`config.mk`:
```
export PLATFORM = asap7
export DESIGN_NAME = apb_timer_slave
export DESIGN_NICKNAME = d
export VERILOG_FILES = /design/src/rtl/apb_timer_pkg.sv /design/src/rtl/apb_timer_core.sv /design/src/rtl/apb_timer_slave.sv
export SDC_FILE = /design/constraint.sdc
export NUM_CORES = 1
export LEC_CHECK = 0
export ABC_AREA = 1
export BUFFER_PORTS_ARGS = -buffer_cell BUFx4_ASAP7_75t_R
export CAP_MARGIN = 20
export CORE_AREA = 2.5 2.5 17.9 18.1
export CORNER = BC
export DETAILED_ROUTE_END_ITERATION = 8
export DIE_AREA = 0 0 20.4 20.6
export PLACE_DENSITY = 0.69
export SYNTH_ARGS = -nofsm -noshare
export SYNTH_HDL_FRONTEND = slang
export SYNTH_HIERARCHICAL = 1
export SYNTH_MINIMUM_KEEP_SIZE = 0
export SYNTH_SLANG_ARGS = --single-unit
```
`constraint.sdc`:
```
# times in ps, capacitances in fF
create_clock -name HCLK -period 740 [get_ports HCLK]
set_input_delay 148 -clock HCLK [delete_from_list [all_inputs] [get_ports HCLK]]
set_output_delay 148 -clock HCLK [all_outputs]
set_load 2 [all_outputs]
```
`src/rtl/apb_timer_pkg.sv`:
```
// Shared register offsets, CTRL bit positions and the CTRL register layout
// for the APB timer slave.
package apb_timer_pkg;

    localparam logic [1:0] CTRL_OFF   = 2'd0;
    localparam logic [1:0] LOAD_OFF   = 2'd1;
    localparam logic [1:0] COUNT_OFF  = 2'd2;
    localparam logic [1:0] STATUS_OFF = 2'd3;

    localparam int EN_BIT          = 0;
    localparam int AUTO_RELOAD_BIT = 1;
    localparam int IRQ_EN_BIT      = 2;
    localparam int PRESCALE_LSB    = 8;
    localparam int PEND_BIT        = 0;

    typedef struct packed {
        logic [7:0] prescale;
        logic       irq_en;
        logic       auto_reload;
        logic       en;
    } ctrl_t;

endpackage

```
`src/rtl/apb_timer_core.sv`:
```
// Prescaler, down-counter with expiry detect, LOAD register and the
// sticky pending flag of the APB timer.
module apb_timer_core #(
    parameter int CNT_WIDTH = 32
) (
    input  logic                 HCLK,
    input  logic                 HRESETn,
    input  logic                 en,
    input  logic                 auto_reload,
    input  logic [7:0]           prescale,
    input  logic                 ctrl_wr,
    input  logic                 load_wr,
    input  logic [CNT_WIDTH-1:0] load_val,
    input  logic                 pend_clr,
    output logic [CNT_WIDTH-1:0] load,
    output logic [CNT_WIDTH-1:0] count,
    output logic                 expire,
    output logic                 pend
);

    logic [7:0] psc_cnt;
    logic       tick;

    assign tick   = en && (psc_cnt == prescale);
    assign expire = tick && (count == '0);

    always_ff @(posedge HCLK or negedge HRESETn) begin
        if (!HRESETn) begin
            psc_cnt <= 8'd0;
        end else if (ctrl_wr || !en || tick) begin
            psc_cnt <= 8'd0;
        end else begin
            psc_cnt <= psc_cnt + 8'd1;
        end
    end

    // A LOAD write takes priority over any decrement or reload on the same edge.
    always_ff @(posedge HCLK or negedge HRESETn) begin
        if (!HRESETn) begin
            load  <= '0;
            count <= '0;
        end else if (load_wr) begin
            load  <= load_val;
            count <= load_val;
        end else if (tick) begin
            if (count != '0) begin
                count <= count - CNT_WIDTH'(1);
            end else if (auto_reload) begin
                count <= load;
            end
        end
    end

    // Expiry beats a simultaneous write-1-to-clear.
    always_ff @(posedge HCLK or negedge HRESETn) begin
        if (!HRESETn) begin
            pend <= 1'b0;
        end else if (expire) begin
            pend <= 1'b1;
        end else if (pend_clr) begin
            pend <= 1'b0;
        end
    end

endmodule

```
`src/rtl/apb_timer_slave.sv`:
```
// Zero-wait-state APB slave: register decode, CTRL register, registered
// PRDATA and the level interrupt around the timer core.
module apb_timer_slave
    import apb_timer_pkg::*;
#(
    parameter int ADDR_WIDTH  = 32,
    parameter int DATA_WIDTH  = 32,
    parameter int CNT_WIDTH   = 32,
    parameter int PRESC_WIDTH = 8
) (
    input  logic                  HCLK,
    input  logic                  HRESETn,
    input  logic                  PSEL,
    input  logic                  PENABLE,
    input  logic [ADDR_WIDTH-1:0] PADDR,
    input  logic                  PWRITE,
    input  logic [DATA_WIDTH-1:0] PWDATA,
    output logic [DATA_WIDTH-1:0] PRDATA,
    output logic                  IRQ
);

    ctrl_t                 ctrl;
    logic [1:0]            reg_sel;
    logic                  wr_commit;
    logic                  rd_setup;
    logic                  ctrl_wr;
    logic                  load_wr;
    logic                  pend_clr;
    logic [CNT_WIDTH-1:0]  load;
    logic [CNT_WIDTH-1:0]  count;
    logic                  expire;
    logic                  pend;
    logic [DATA_WIDTH-1:0] rdata;
    logic                  unused_bits;

    assign reg_sel   = PADDR[3:2];
    assign wr_commit = PSEL && PENABLE && PWRITE;
    assign rd_setup  = PSEL && !PENABLE && !PWRITE;
    assign ctrl_wr   = wr_commit && (reg_sel == CTRL_OFF);
    assign load_wr   = wr_commit && (reg_sel == LOAD_OFF);
    assign pend_clr  = wr_commit && (reg_sel == STATUS_OFF) && PWDATA[PEND_BIT];
    assign unused_bits = ^{PADDR, PWDATA};

    apb_timer_core #(
        .CNT_WIDTH (CNT_WIDTH)
    ) u_core (
        .HCLK        (HCLK),
        .HRESETn     (HRESETn),
        .en          (ctrl.en),
        .auto_reload (ctrl.auto_reload),
        .prescale    (ctrl.prescale),
        .ctrl_wr     (ctrl_wr),
        .load_wr     (load_wr),
        .load_val    (PWDATA[CNT_WIDTH-1:0]),
        .pend_clr    (pend_clr),
        .load        (load),
        .count       (count),
        .expire      (expire),
        .pend        (pend)
    );

    // One-shot stop clears EN unless the bus writes CTRL on the same edge.
    always_ff @(posedge HCLK or negedge HRESETn) begin
        if (!HRESETn) begin
            ctrl <= '0;
        end else if (ctrl_wr) begin
            ctrl.en          <= PWDATA[EN_BIT];
            ctrl.auto_reload <= PWDATA[AUTO_RELOAD_BIT];
            ctrl.irq_en      <= PWDATA[IRQ_EN_BIT];
            ctrl.prescale    <= 8'(PWDATA[PRESCALE_LSB +: PRESC_WIDTH]);
        end else if (expire && !ctrl.auto_reload) begin
            ctrl.en <= 1'b0;
        end
    end

    always_comb begin
        rdata = '0;
        case (reg_sel)
            CTRL_OFF: begin
                rdata[EN_BIT]              = ctrl.en;
                rdata[AUTO_RELOAD_BIT]     = ctrl.auto_reload;
                rdata[IRQ_EN_BIT]          = ctrl.irq_en;
                rdata[PRESCALE_LSB +: 8]   = ctrl.prescale;
            end
            LOAD_OFF:   rdata[CNT_WIDTH-1:0] = load;
            COUNT_OFF:  rdata[CNT_WIDTH-1:0] = count;
            STATUS_OFF: rdata[PEND_BIT]      = pend;
            default:    rdata = '0;
        endcase
    end

    always_ff @(posedge HCLK or negedge HRESETn) begin
        if (!HRESETn) begin
            PRDATA <= '0;
        end else if (rd_setup) begin
            PRDATA <= rdata;
        end
    end

    assign IRQ = pend && ctrl.irq_en;

endmodule

```
==> results of run 1 <==
==> stage by stage <==
step | instances | instance area [sq um] | power, uW
final | 1173 | 134 | 1040
after global routing | 1173 | 134 | 1070
after CTS | 1173 | 134 | 1040
after detailed placement | 1141 | 128 | 770
after global placement | 1141 | 128 | 767
after floorplan | 985 | 121 | 702
==> synthesized netlist by cell type <==
| master | instances |
|---|---|
| INVx1 | 144 |
| DFFASRHQNx1 | 116 |
| NAND2x1 | 100 |
| AOI21x1 | 86 |
| NOR2x1 | 80 |
| AND2x2 | 70 |
| OAI21x1 | 46 |
| AO21x1 | 36 |
| AOI22x1 | 31 |
| NOR2x2 | 21 |
| BUFx2 | 19 |
| NAND2x2 | 19 |
| XOR2x2 | 18 |
| AND3x1 | 14 |
| NAND3x1 | 13 |
| OA21x2 | 10 |
| XNOR2x2 | 8 |
| NOR3x1 | 7 |
| BUFx6f | 6 |
| BUFx3 | 5 |
| BUFx4f | 4 |
| AND4x1 | 3 |
| OAI22x1 | 3 |
| BUFx12f | 2 |
| INVx2 | 2 |
| OR2x2 | 2 |
| OR4x1 | 2 |
| TIEHIx1 | 2 |
| AND3x2 | 1 |
| INVx3 | 1 |
==> flip-flops by register name, summed over array words and instances, names as in the netlist <==
name,count
u_core/load,32
u_core/count,32
u_core/psc_cnt,8
ctrl,11
u_core/pend,1
PRDATA,32
==> worst min path at each step <==
| stage | from | end | cells past startpoint |
|---|---|---|---|
| floorplan | u_core/load[17] | PRDATA[17] | 3 |
| global route | u_core/load[25] | PRDATA[25] | 3 |
| detailed placement | PRDATA[28] | PRDATA[28] | 2 |
| CTS | u_core/load[17] | PRDATA[17] | 3 |
| global placement | PRDATA[22] | PRDATA[22] | 2 |
| finish | u_core/load[17] | PRDATA[17] | 3 |
==> cells by family (layout without fill, tap and decap cells) <==
logic type      after synthesis  in the layout  share of synthesized area [%]
simple gates                332            332                           28.4
compound gates              212            212                           21.2
other cells                   2            116                         0.0755
xor+xnor                     26             26                           3.60
buf+inv                     183            257                           8.78
flops                       116            116                           38.0
==> area by class of cell <==
cell class              instances  area [sq um]
repair buffers                 78          7.86
flip-flops and latches        116          44.0
tie cells                     116          5.07
multi-input cells             570          61.6
well taps                     114          3.32
clock buffers                  19          3.78
clock inverters                13          1.40
fillers                      1363           103
inverters                     147          6.49
==> power breakdown <==
part	internal (uW)	switching [uW]
combinational	184	238
clock	154	118
sequential	282	61.3
total	620	417
==> metal layers <==
metal  track usage (%)  wire length (um)  up-vias
M2                15.4               910     4291
M7                   0                 0        -
M4                2.29               182       59
M3                13.2              1150      302
M5                2.00                76        2
M6                   0                 0        0
M1                   -                 -     2964
==> worst max-delay path: stages <==
cell and delay, ps:
BUFx4 23, INVx3 11, NOR2x2 56, AND2x2 58
INVx1 22, OAI21x1 54, BUFx3 52, NOR2x2 13
AOI21x1 8
==> summary by stage, run 1 <==
STA
The final critical delay including setup and external delays is approximately 400 ps. The transition time at the pin with the least slew margin is 236 ps. The number of hold violations in the final report was 0. Setup violations remaining at the end of the flow were counted as 0. The final critical path takes up between 50% and 60% of the cycle. The clock skew is between 3 and 4 ps. After routing, the total negative slack on setup checks comes to 0 ps. In the post-route analysis, the smallest setup slack over all paths is ~330 ps. The count of final max-slew check failures is 0. The post-route worst hold slack is around 48 ps. Setup repair after global routing left no endpoint under its margin. The worst max-slew margin expressed relative to the limit is 26.3%. Based on the critical path, the design can be clocked at up to ~2.4 GHz.

Setup path
The worst setup path category is input pin to flip-flop. Setup slack on the worst reg-to-reg path comes out at roughly 390 ps. The worst setup path is captured at a flip-flop. The end of the worst register-to-register path is u_core/count[29]. The count of cells along the worst register-to-register path is 10.

STA classifies the critical path startpoint as an input pin. Tracing the worst setup path back leads to its startpoint at PADDR[2]. In this run the critical register-to-register path is launched from u_core/count[16].

The most critical setup path has its endpoint at u_core/count[1]. STA puts the critical path data required time at between 700 and 800 ps. The arrival time at the worst endpoint is between 400 and 500 ps.

In this run the worst path has a maximum fanout of 32.

Final layout
The signed area change from the synthesized netlist to the final layout is 15.2%. The final antenna diode count is 0. The top cell types in the final layout, fill and taps aside, are 144 x INVx1, 116 x DFFASRHQNx1, 116 x TIEHIx1, 100 x NAND2x1, 86 x AOI21x1.

The most common cell after layout, fill and taps aside is INVx1. The proportion of layout cells with a drive suffix above 1 is between 20% and 30%. The number of nets in the layout is roughly 1,100. Cells fill a little under three fifths of the core in the end.

Routing
The detailed router finished its first iteration with approximately 180 violations. The via count of the routed design is 7,618. The average wire per standard cell is about 2.0 um. The number of vias per cell after detailed routing is 6.49.

The wire length reported by the detailed router is 2.32 mm. The number of iterations in the first detailed-routing pass is 4. The DRC violation count after routing is 0.

In this run the remaining antenna-violating nets after routing total 0.

Place
The congestion estimate from routability-driven global placement came to 0.552. The HPWL after detailed placement is 1.72 mm. At the placement stage, the worst setup path has a slack of roughly 270 ps. The count of buffers added on input and output ports is 71.

Floorplan
The number of core rows is 57. For this configuration, the core starts out at a cell density of about half. The boundary pin count is just over 100. From left edge to right edge, the die measures slightly above 20 um.

The area of the core region is 236 sq um. The die covers 420 sq um. The die outline height is approximately 21 um.

Outcome
The flow ran to the end, and the final reports show no timing, DRC or antenna violations.

Logic synthesis
The synthesized design contains ~120 register bits. By area the synthesized netlist is led by DFFASRHQNx1 38%, AOI21x1 8.7%, NAND2x1 7.6%, NOR2x1 6.0%, INVx1 5.4%. Of the synthesized area, sequential elements account for around 38%. In this run the mean area of a mapped cell was 0.133 sq um.

After technology mapping, the gate count stands at just under 900. The share of synthesized area in the top cell type comes to between 30% and 40%. The Yosys warning count is 33. The cell taking the most area after synthesis is DFFASRHQNx1. The combined area of all synthesized cells is 116 sq um.

Counting distinct cell types in the post-synthesis netlist gives 30.

Clocking
The total CTS buffers is 17. The clock root buffer is BUFx4. Once the clock tree was built, the setup fixing pass inserted 0 buffers. The H-tree level count is 4. The deepest clock path buffer count is 2. TritonCTS built the clock tree. Once the clock tree was built, the resizer swapped 0 gates to a different size. The clock net sink count is roughly 120.

At the later pin of the worst-skew pair, clock insertion delay measures between 60 and 70 ps. The hold buffer count at CTS is 0. The register clock-pin slew on the reported worst setup and hold paths is 11 ps.

Global routing
The largest net degree at the start of global routing is 66. The number of global-route vias before repair is 7,001. The global-route wire length before repair is 3.65 mm. The overall fraction of global-route tracks in use is 6.75%. The total overflow left after global routing is 0.

Pwr
The worst IR drop on VDD is 0.00209 V. The cell area power density is roughly 7800 nW/um^2. The total leakage power is around 0.07 uW.

Hold path
The tightest min-delay check is of the flip-flop to flip-flop type.

Run
The tool flagged a number of max-cap violations equal to 0.
(Power assumes the default switching activity.)
==> run 2: changes to the inputs <==
- ABC_AREA: 1 -> 0
- CORE_AREA: 2.5 2.5 17.9 18.1 -> 2.5 2.5 17.4 17.6
- DIE_AREA: 0 0 20.4 20.6 -> 0 0 19.9 20.1
- clock period: 740 -> 400 ps (I/O delays scaled with it)
==> summary by stage, run 2 <==
Clocking
TritonCTS built the clock tree. The total CTS buffers is 17 (unchanged). The deepest clock path buffer count is 2 (unchanged).

The post-CTS repair timing setup buffer count is 0 (unchanged). The clock net sink count is 116 (unchanged). The hold buffer count at CTS is 0 (unchanged).

The H-tree level count is 4 (unchanged). The clock root buffer is BUFx4. The post-cts sizing count was 0 (unchanged). The register clock-pin slew on the reported worst setup and hold paths is 11 ps (about the same).

The clock latency reported for the late side of the worst-skew pair was 63 ps (about the same).

Logic synthesis
The combined area of all synthesized cells is 109 sq um (-5.9%). The synthesized netlist cell count is 781 (-10%). The share of the synthesized area in the top cell type is 40.3% (+2.4 points). In the post-synthesis netlist, the biggest area contributors are DFFASRHQNx1 40%, OA31x2 7.4%, AND3x1 6.9%, AO21x1 5.9%, INVx1 4.8%. The register area share after synthesis is 40.3% (+2.4 points). The fraction of registers with async set/reset was 100% (unchanged). The number of unique standard cell types used by synthesis was 44 (+47%).

The Yosys warning count is 33 (unchanged). The count of state elements after synthesis is 116 (unchanged). The cell taking the most area after synthesis is DFFASRHQNx1. The most used standard cell by instance count after synthesis is INVx1. In the synthesized netlist the dominant register cell turns out to be DFFASRHQNx1.

The synthesized area divided by synthesized cell count is 0.140 sq um (+4.9%). After synthesis, the most frequently instantiated cells are 119 x INVx1, 116 x DFFASRHQNx1, 86 x AND3x1.

Final layout
The proportion of layout cells with a drive suffix above 1 came to 30.7% (+6.0 points). The design area was 126 sq um (-5.9%). The layout filler cell count is 1,186 (-13%). The number of nets in the layout is 1,006 (-9.8%). The final non-filler cell total is 1,060 (-9.6%).

The signed area change from the synthesized netlist to the final layout was 15.3% (about the same). The final antenna diode count is 0 (unchanged). The library cell used most frequently in the layout, excluding fill and tap cells, is INVx1. In the layout the commonest cells are 119 x INVx1, 116 x DFFASRHQNx1, 116 x TIEHIx1, 85 x AND3x1, 73 x AO21x1. The largest registers in the layout are PRDATA x32, u_core/count x32, u_core/load x32.

Floorplan
The area of the core region is 221 sq um (-6.6%). The number of core rows came to 55 (-3.5%). The die outline height is 20.1 um (-2.4%). The boundary pin count is 102 (unchanged). The x dimension of the die is 19.9 um (-2.5%). The initial core utilization is 49.4% (+0.34 points). The die area was 400 sq um (-4.8%).

Global routing
The sum of overflow across all layers after global routing is 0 (unchanged). The number of global-route vias before repair was 7,178 (+2.5%). The largest net degree at the start of global routing is 117 (+77%). The overall fraction of global-route tracks in use is 7.46% (+0.71 points). The global-route wire length before repair was 3.82 mm (+4.6%).

Place
The port buffer count is 71 (unchanged). The total placed cells including tap cells was 1,028 (-9.9%). The routability congestion estimate is 0.555 (+0.58%). The final HPWL from detailed placement is 1.69 mm (-1.8%). The post-placement cell area came to 120 sq um (-6.4%).

Pwr
The clock power share is 32.6% (+6.4 points). The total leakage power is 0.0626 uW (-10%). The net switching power is 531 uW (+27%). The internal power is 1160 uW (+86%). The cell area power density is 13,400 nW/um^2 (+73%). The proportion of total power due to net switching is 31.5% (-8.7 points). The portion of total power attributed to sequential cells was 36.7% (+3.6 points). The worst IR drop on VDD is 0.00412 V (+97%). The proportion of power drawn by combinational gates is 30.7% (-9.9 points).

Routing
The wire length reported by the detailed router came to 2.50 mm (+7.8%). The number of vias per cell after detailed routing is 7.41 (+14%). The average wire per standard cell is 2.36 um (+19%). The via count of the routed design is 7,850 (+3.0%). The DRC violation count after routing is 0 (unchanged). The number of antenna-violating nets in the routed design came to 0 (unchanged). The initial detailed-routing violation count was 189 (+7.4%). The number of iterations in the first detailed-routing pass is 4 (unchanged).

Run
The number of violations of the max-capacitance limit is 0 (unchanged).

STA
The final-report setup violation count is 0 (unchanged). In the finished design, the share of the clock period the worst path needs comes to a little over 80%. The count of final max-slew check failures is 0 (unchanged).

The worst max-slew margin expressed relative to the limit is 28.6% (+2.3 points). The post-route worst hold slack is 34.9 ps (-12.9 ps). The transition time at the pin with the least slew margin came to 228 ps (-7.41 ps).

The clock skew is 4.92 ps (+0.945 ps). The smallest clock period supported by the final layout is computed as 333 ps. Setup repair after global routing left no endpoint under its margin. Derived from the worst setup path, the maximum achievable clock frequency is 3.01 GHz. The total negative setup slack is 0 ps (unchanged). The number of hold violations in the final report is 0 (unchanged).

Setup path
The count of cells along the worst register-to-register path is 6 (-4). The maximum single-stage delay on the critical path was 56 ps (-2 ps). The largest individual stage delay along the critical path comes from the cell DFFASRHQNx1. The depth of the critical timing path with buffers and inverters included is 6 (-3). The startpoint type of the worst setup path is a flip-flop. The sum of buffers and inverters on the critical path came to 0 (-4). The signal on the critical path passes through AND5x2 > AND3x1 > AND4x2 > OAI21x1 > OA211x2 > AOI21x1. Broken down by cell family, the worst path's largest delay share belongs to simple AND/OR/NAND/NOR gates. The register-to-register setup slack is 67 ps (-320 ps). The worst setup path category is flip-flop to flip-flop. The reg-to-reg critical path startpoint is u_core/count[0]. The arrival time at the worst endpoint is 377 ps (-85 ps).

The critical path endpoint category is a flip-flop. In this run the critical register-to-register path is captured at u_core/count[29]. The critical path required time is 444 ps (-346 ps).

The maximum fanout along the worst path came to 21 (-34%).

Hold path
The worst hold path class is input pin to flip-flop. The path with the worst hold slack has its endpoint at u_core/count[19]. The worst hold path begins at PWDATA[19]. The cell count of the worst hold path is 3 (unchanged).

Outcome
The run finished with clean final reports.
[run 2: worst reg2reg max path, stage delays in order (launching register included)]
cell,delay (ps)
DFFASRHQNx1,56
AND5x2,40
AND3x1,54
AND4x2,45
OAI21x1,51
OA211x2,60
AOI21x1,10
[run 2: worst max path at each step]
stage	slack, ps	endpoint	startpoint
global placement	34	u_core/count[0]	PSEL
global route	60	u_core/count[29]	u_core/count[0]
finish	67	u_core/count[29]	u_core/count[0]
detailed placement	32	u_core/count[0]	PSEL
CTS	72	u_core/count[0]	u_core/count[0]
floorplan	110	u_core/count[14]	PSEL
[run 2: final cells by class]
cell class,instances,area (sq um),share of cell area (%)
inverter,121,5.37,4.27
clock inverter,5,0.394,0.313
clock buffer,27,5.15,4.10
timing repair buffer,77,7.95,6.32
tie,116,5.07,4.04
tap,110,3.21,2.55
sequential,116,44.0,35.0
multi-input combinational,488,54.6,43.4
[run 2: cells by family after synthesis]
kind of cell	share of synthesized area [%]
compound gates	25.0
simple gates	22.3
buf+inv	9.52
other cells	0.0803
flops	40.3
xor+xnor	2.80
[run 2: metrics by stage]
| step | total power [uW] | utilization (%) | worst slack, ps |
|---|---|---|---|
| 2_1_floorplan | 1040 | - | 110 |
| 3_3_place_gp | 1140 | 54.5 | 34.2 |
| 3_5_place_dp | 1140 | 54.5 | 32.3 |
| 4_1_cts | 1690 | 57.0 | 72.3 |
| 5_1_grt | 1740 | 57.0 | 59.9 |
| 6_report | 1690 | 57.0 | 67.3 |
[run 2: metal layers]
| metal | up-vias | GRT usage (%) | wire, um |
|---|---|---|---|
| M1 | 2881 | - | - |
| M2 | 4461 | 16.9 | 930 |
| M3 | 445 | 15.0 | 1250 |
| M4 | 63 | 2.00 | 239 |
| M5 | 0 | 2.42 | 84 |
| M6 | 0 | 0 | 0 |
| M7 | - | 0 | 0 |
[run 2: power by group through the flow]
stage          combinational, uW  sequential [uW]  clock, uW
2_1_floorplan                440              601          0
3_3_place_gp                 515              624          0
3_5_place_dp                 518              624          0
4_1_cts                      520              618        554
5_1_grt                      543              625        568
6_report                     518              619        549
==> run 3: changes to the inputs <==
- PLACE_DENSITY: 0.69 -> 0.72
- clock period: 400 -> 290 ps (I/O delays scaled with it)
==> summary by stage, run 3 (synthesized netlist as in run 2, its figures left out) <==
Outcome
The run finished with clean final reports.

Final layout
The final antenna diode count is 0 (unchanged). The number of nets in the layout is 1,037 (+3.1%). The design area is 129 sq um (+2.7%). The final non-filler cell total is 1,090 (+2.8%).

In the final layout, the registers with the most flip-flops are PRDATA x32, u_core/count x32, u_core/load x32. The signed area change from the synthesized netlist to the final layout is 18.4%. In the layout the commonest cells are 119 x INVx1, 116 x DFFASRHQNx1, 116 x TIEHIx1, 85 x AND3x1, 73 x AO21x1. The final standard cell utilization of the core is 58.5% (+1.5 points). The layout filler cell count came to 1,154 (-2.7%). Leaving out fill and tap cells, the most frequent cell in the layout is INVx1. The proportion of layout cells with a drive suffix above 1 is 32.9% (+2.1 points).

Hold path
The min-delay analysis places its worst path in the category input pin to asynchronous set/reset pin.

Setup path
The startpoint identified for the worst register-to-register timing path is u_core/count[13]. The arrival time at the worst endpoint was 319 ps (-58 ps). STA classifies the critical path endpoint as a flip-flop. The maximum fanout along the worst path is 18 (-14%). The critical path starts at u_core/count[13]. The startpoint type of the worst setup path is a flip-flop. The sum of buffers and inverters on the critical path is 0 (unchanged). The maximum single-stage delay on the critical path is 51 ps (-4 ps).

The critical path required time is 338 ps (-107 ps). The signal on the critical path passes through AND4x1 > AND4x2 > AND4x2 > OA21x2 > OA33x2 > AND3x1. The worst setup path is of the flip-flop to flip-flop kind. The largest delay contributor family on the critical path is simple AND/OR/NAND/NOR gates.

The cell type of the slowest stage on the worst timing path is DFFASRHQNx1. The cell that appears most often on the critical path is AND4x2.

Place
The final HPWL from detailed placement is 1.79 mm (+5.8%). The port buffer count is 71 (unchanged). The post-placement cell area is 123 sq um (+2.7%). The total placed cells including tap cells is 1,059 (+3.0%).

The routability congestion estimate is 0.571 (+2.8%).

STA
The worst max-slew margin expressed relative to the limit is 52.1% (+24 points). The transition time at the pin with the least slew margin is 153 ps (-75.3 ps). The final-report setup violation count is 0 (unchanged). The share of the clock period used by the worst path came to 93.6% (+10 points). Setup repair after global routing left no endpoint under its margin.

The maximum frequency from static timing analysis is 3.68 GHz (+23%). The final critical delay including setup and external delays is 271 ps (-61.2 ps). The clock skew is 4.69 ps (-0.230 ps). The number of hold violations in the final report is 0 (unchanged).

The count of final max-slew check failures is 0 (unchanged). The total negative setup slack is 0 ps (unchanged).

Run
The number of violations of the max-capacitance limit is 0 (unchanged).

Floorplan
The boundary pin count came to 102 (unchanged). The die outline height came to 20.1 um (unchanged). The initial core utilization is 49.4% (unchanged).

The area of the core region is 221 sq um (unchanged). The number of core rows came to 55 (unchanged). The die area is 400 sq um (unchanged).

The x dimension of the die came to 19.9 um (unchanged).

Clocking
The cell sitting at the root of the clock tree is a BUFx4. The hold buffer count at CTS is 0 (unchanged). TritonCTS built the clock tree. The H-tree level count is 4 (unchanged). The deepest clock path buffer count is 2 (unchanged).

The register clock-pin slew on the reported worst setup and hold paths is 10 ps (about the same). The post-CTS repair timing setup buffer count is 0 (unchanged). The post-cts sizing count is 0 (unchanged). The clock latency reported for the late side of the worst-skew pair came to 63 ps (about the same).

The clock net sink count is 116 (unchanged). The total CTS buffers is 17 (unchanged).

Pwr
The worst IR drop on VDD was 0.00551 V (+34%). The cell area power density is 18,500 nW/um^2 (+38%). The total leakage power is 0.0663 uW (+6.0%).

Routing
The wire length reported by the detailed router is 2.51 mm (+0.24%). The initial detailed-routing violation count came to 185 (-2.1%). The number of vias per cell after detailed routing came to 7.37 (-0.47%). The routed wire length on M4 was 264 um (+10%). The average wire per standard cell is 2.30 um (-2.5%). The number of iterations in the first detailed-routing pass is 3 (-1). The highest metal layer carrying signal wires in the routed design is M5.

The M2 wire length was 906 um (-2.6%). The M3 wire length is 1.26 mm (+0.88%). The number of antenna-violating nets in the routed design is 0 (unchanged). The via count of the routed design is 8,034 (+2.3%). The DRC violation count after routing was 0 (unchanged).

Global routing
The overall fraction of global-route tracks in use is 7.46% (about the same). The number of global-route vias before repair is 7,058 (-1.7%). The largest net degree at the start of global routing is 72 (-38%). The sum of overflow across all layers after global routing is 0 (unchanged).

The global-route wire length before repair is 3.83 mm (+0.26%).
## run 3: cell type report
class / instances / area (sq um) / area share [%]
clock buffers: 27 / 5.37 / 4.16
clock inverters: 4 / 0.335 / 0.260
inverters: 121 / 5.37 / 4.16
multi-input cells: 488 / 54.6 / 42.3
flip-flops and latches: 116 / 44.0 / 34.1
well taps: 110 / 3.21 / 2.49
tie cells: 116 / 5.07 / 3.93
repair buffers: 108 / 11.2 / 8.66
## run 3: per-layer routing
metal | vias to the layer above | GRT usage, %
M7 | - | 0
M3 | 522 | 15.1
M4 | 58 | 2.12
M2 | 4512 | 16.9
M5 | 0 | 2.10
M1 | 2942 | -
M6 | 0 | 0
## run 3: worst paths after layout
kind                            slack [ps]  cells after the start               end
worst max-delay path                    19                      6  u_core/count[17]
worst min-delay path                    10                      1           ctrl[2]
worst max register to register          19                      6  u_core/count[17]
worst min register to register          41                      1   u_core/load[15]
max in group asynchronous              180                      2    u_core/load[6]
min in group HCLK                       12                      3  u_core/count[19]
## run 3: worst reg2reg max path, stage by stage (launching register included)
cell and delay (ps):
DFFASRHQNx1 51, AND4x1 36, AND4x2 38, AND4x2 38, OA21x2 45, OA33x2 31, AND3x1 18
## run 3: power by group
part | internal [uW] | leakage (uW) | switching, uW | total [uW]
clock network | 522 | 0.00532 | 261 | 783
registers | 709 | 0.0134 | 117 | 826
logic | 419 | 0.0476 | 363 | 782
## run 3: stage by stage
stage	hold WS, ps	power, uW	setup WS (ps)
after floorplan	38.3	1440	21.7
after CTS	11.8	2390	21.8
final	10.1	2390	18.6
after global placement	40.0	1610	24.8
after detailed placement	40.6	1610	24.8
after global routing	11.2	2460	11.9
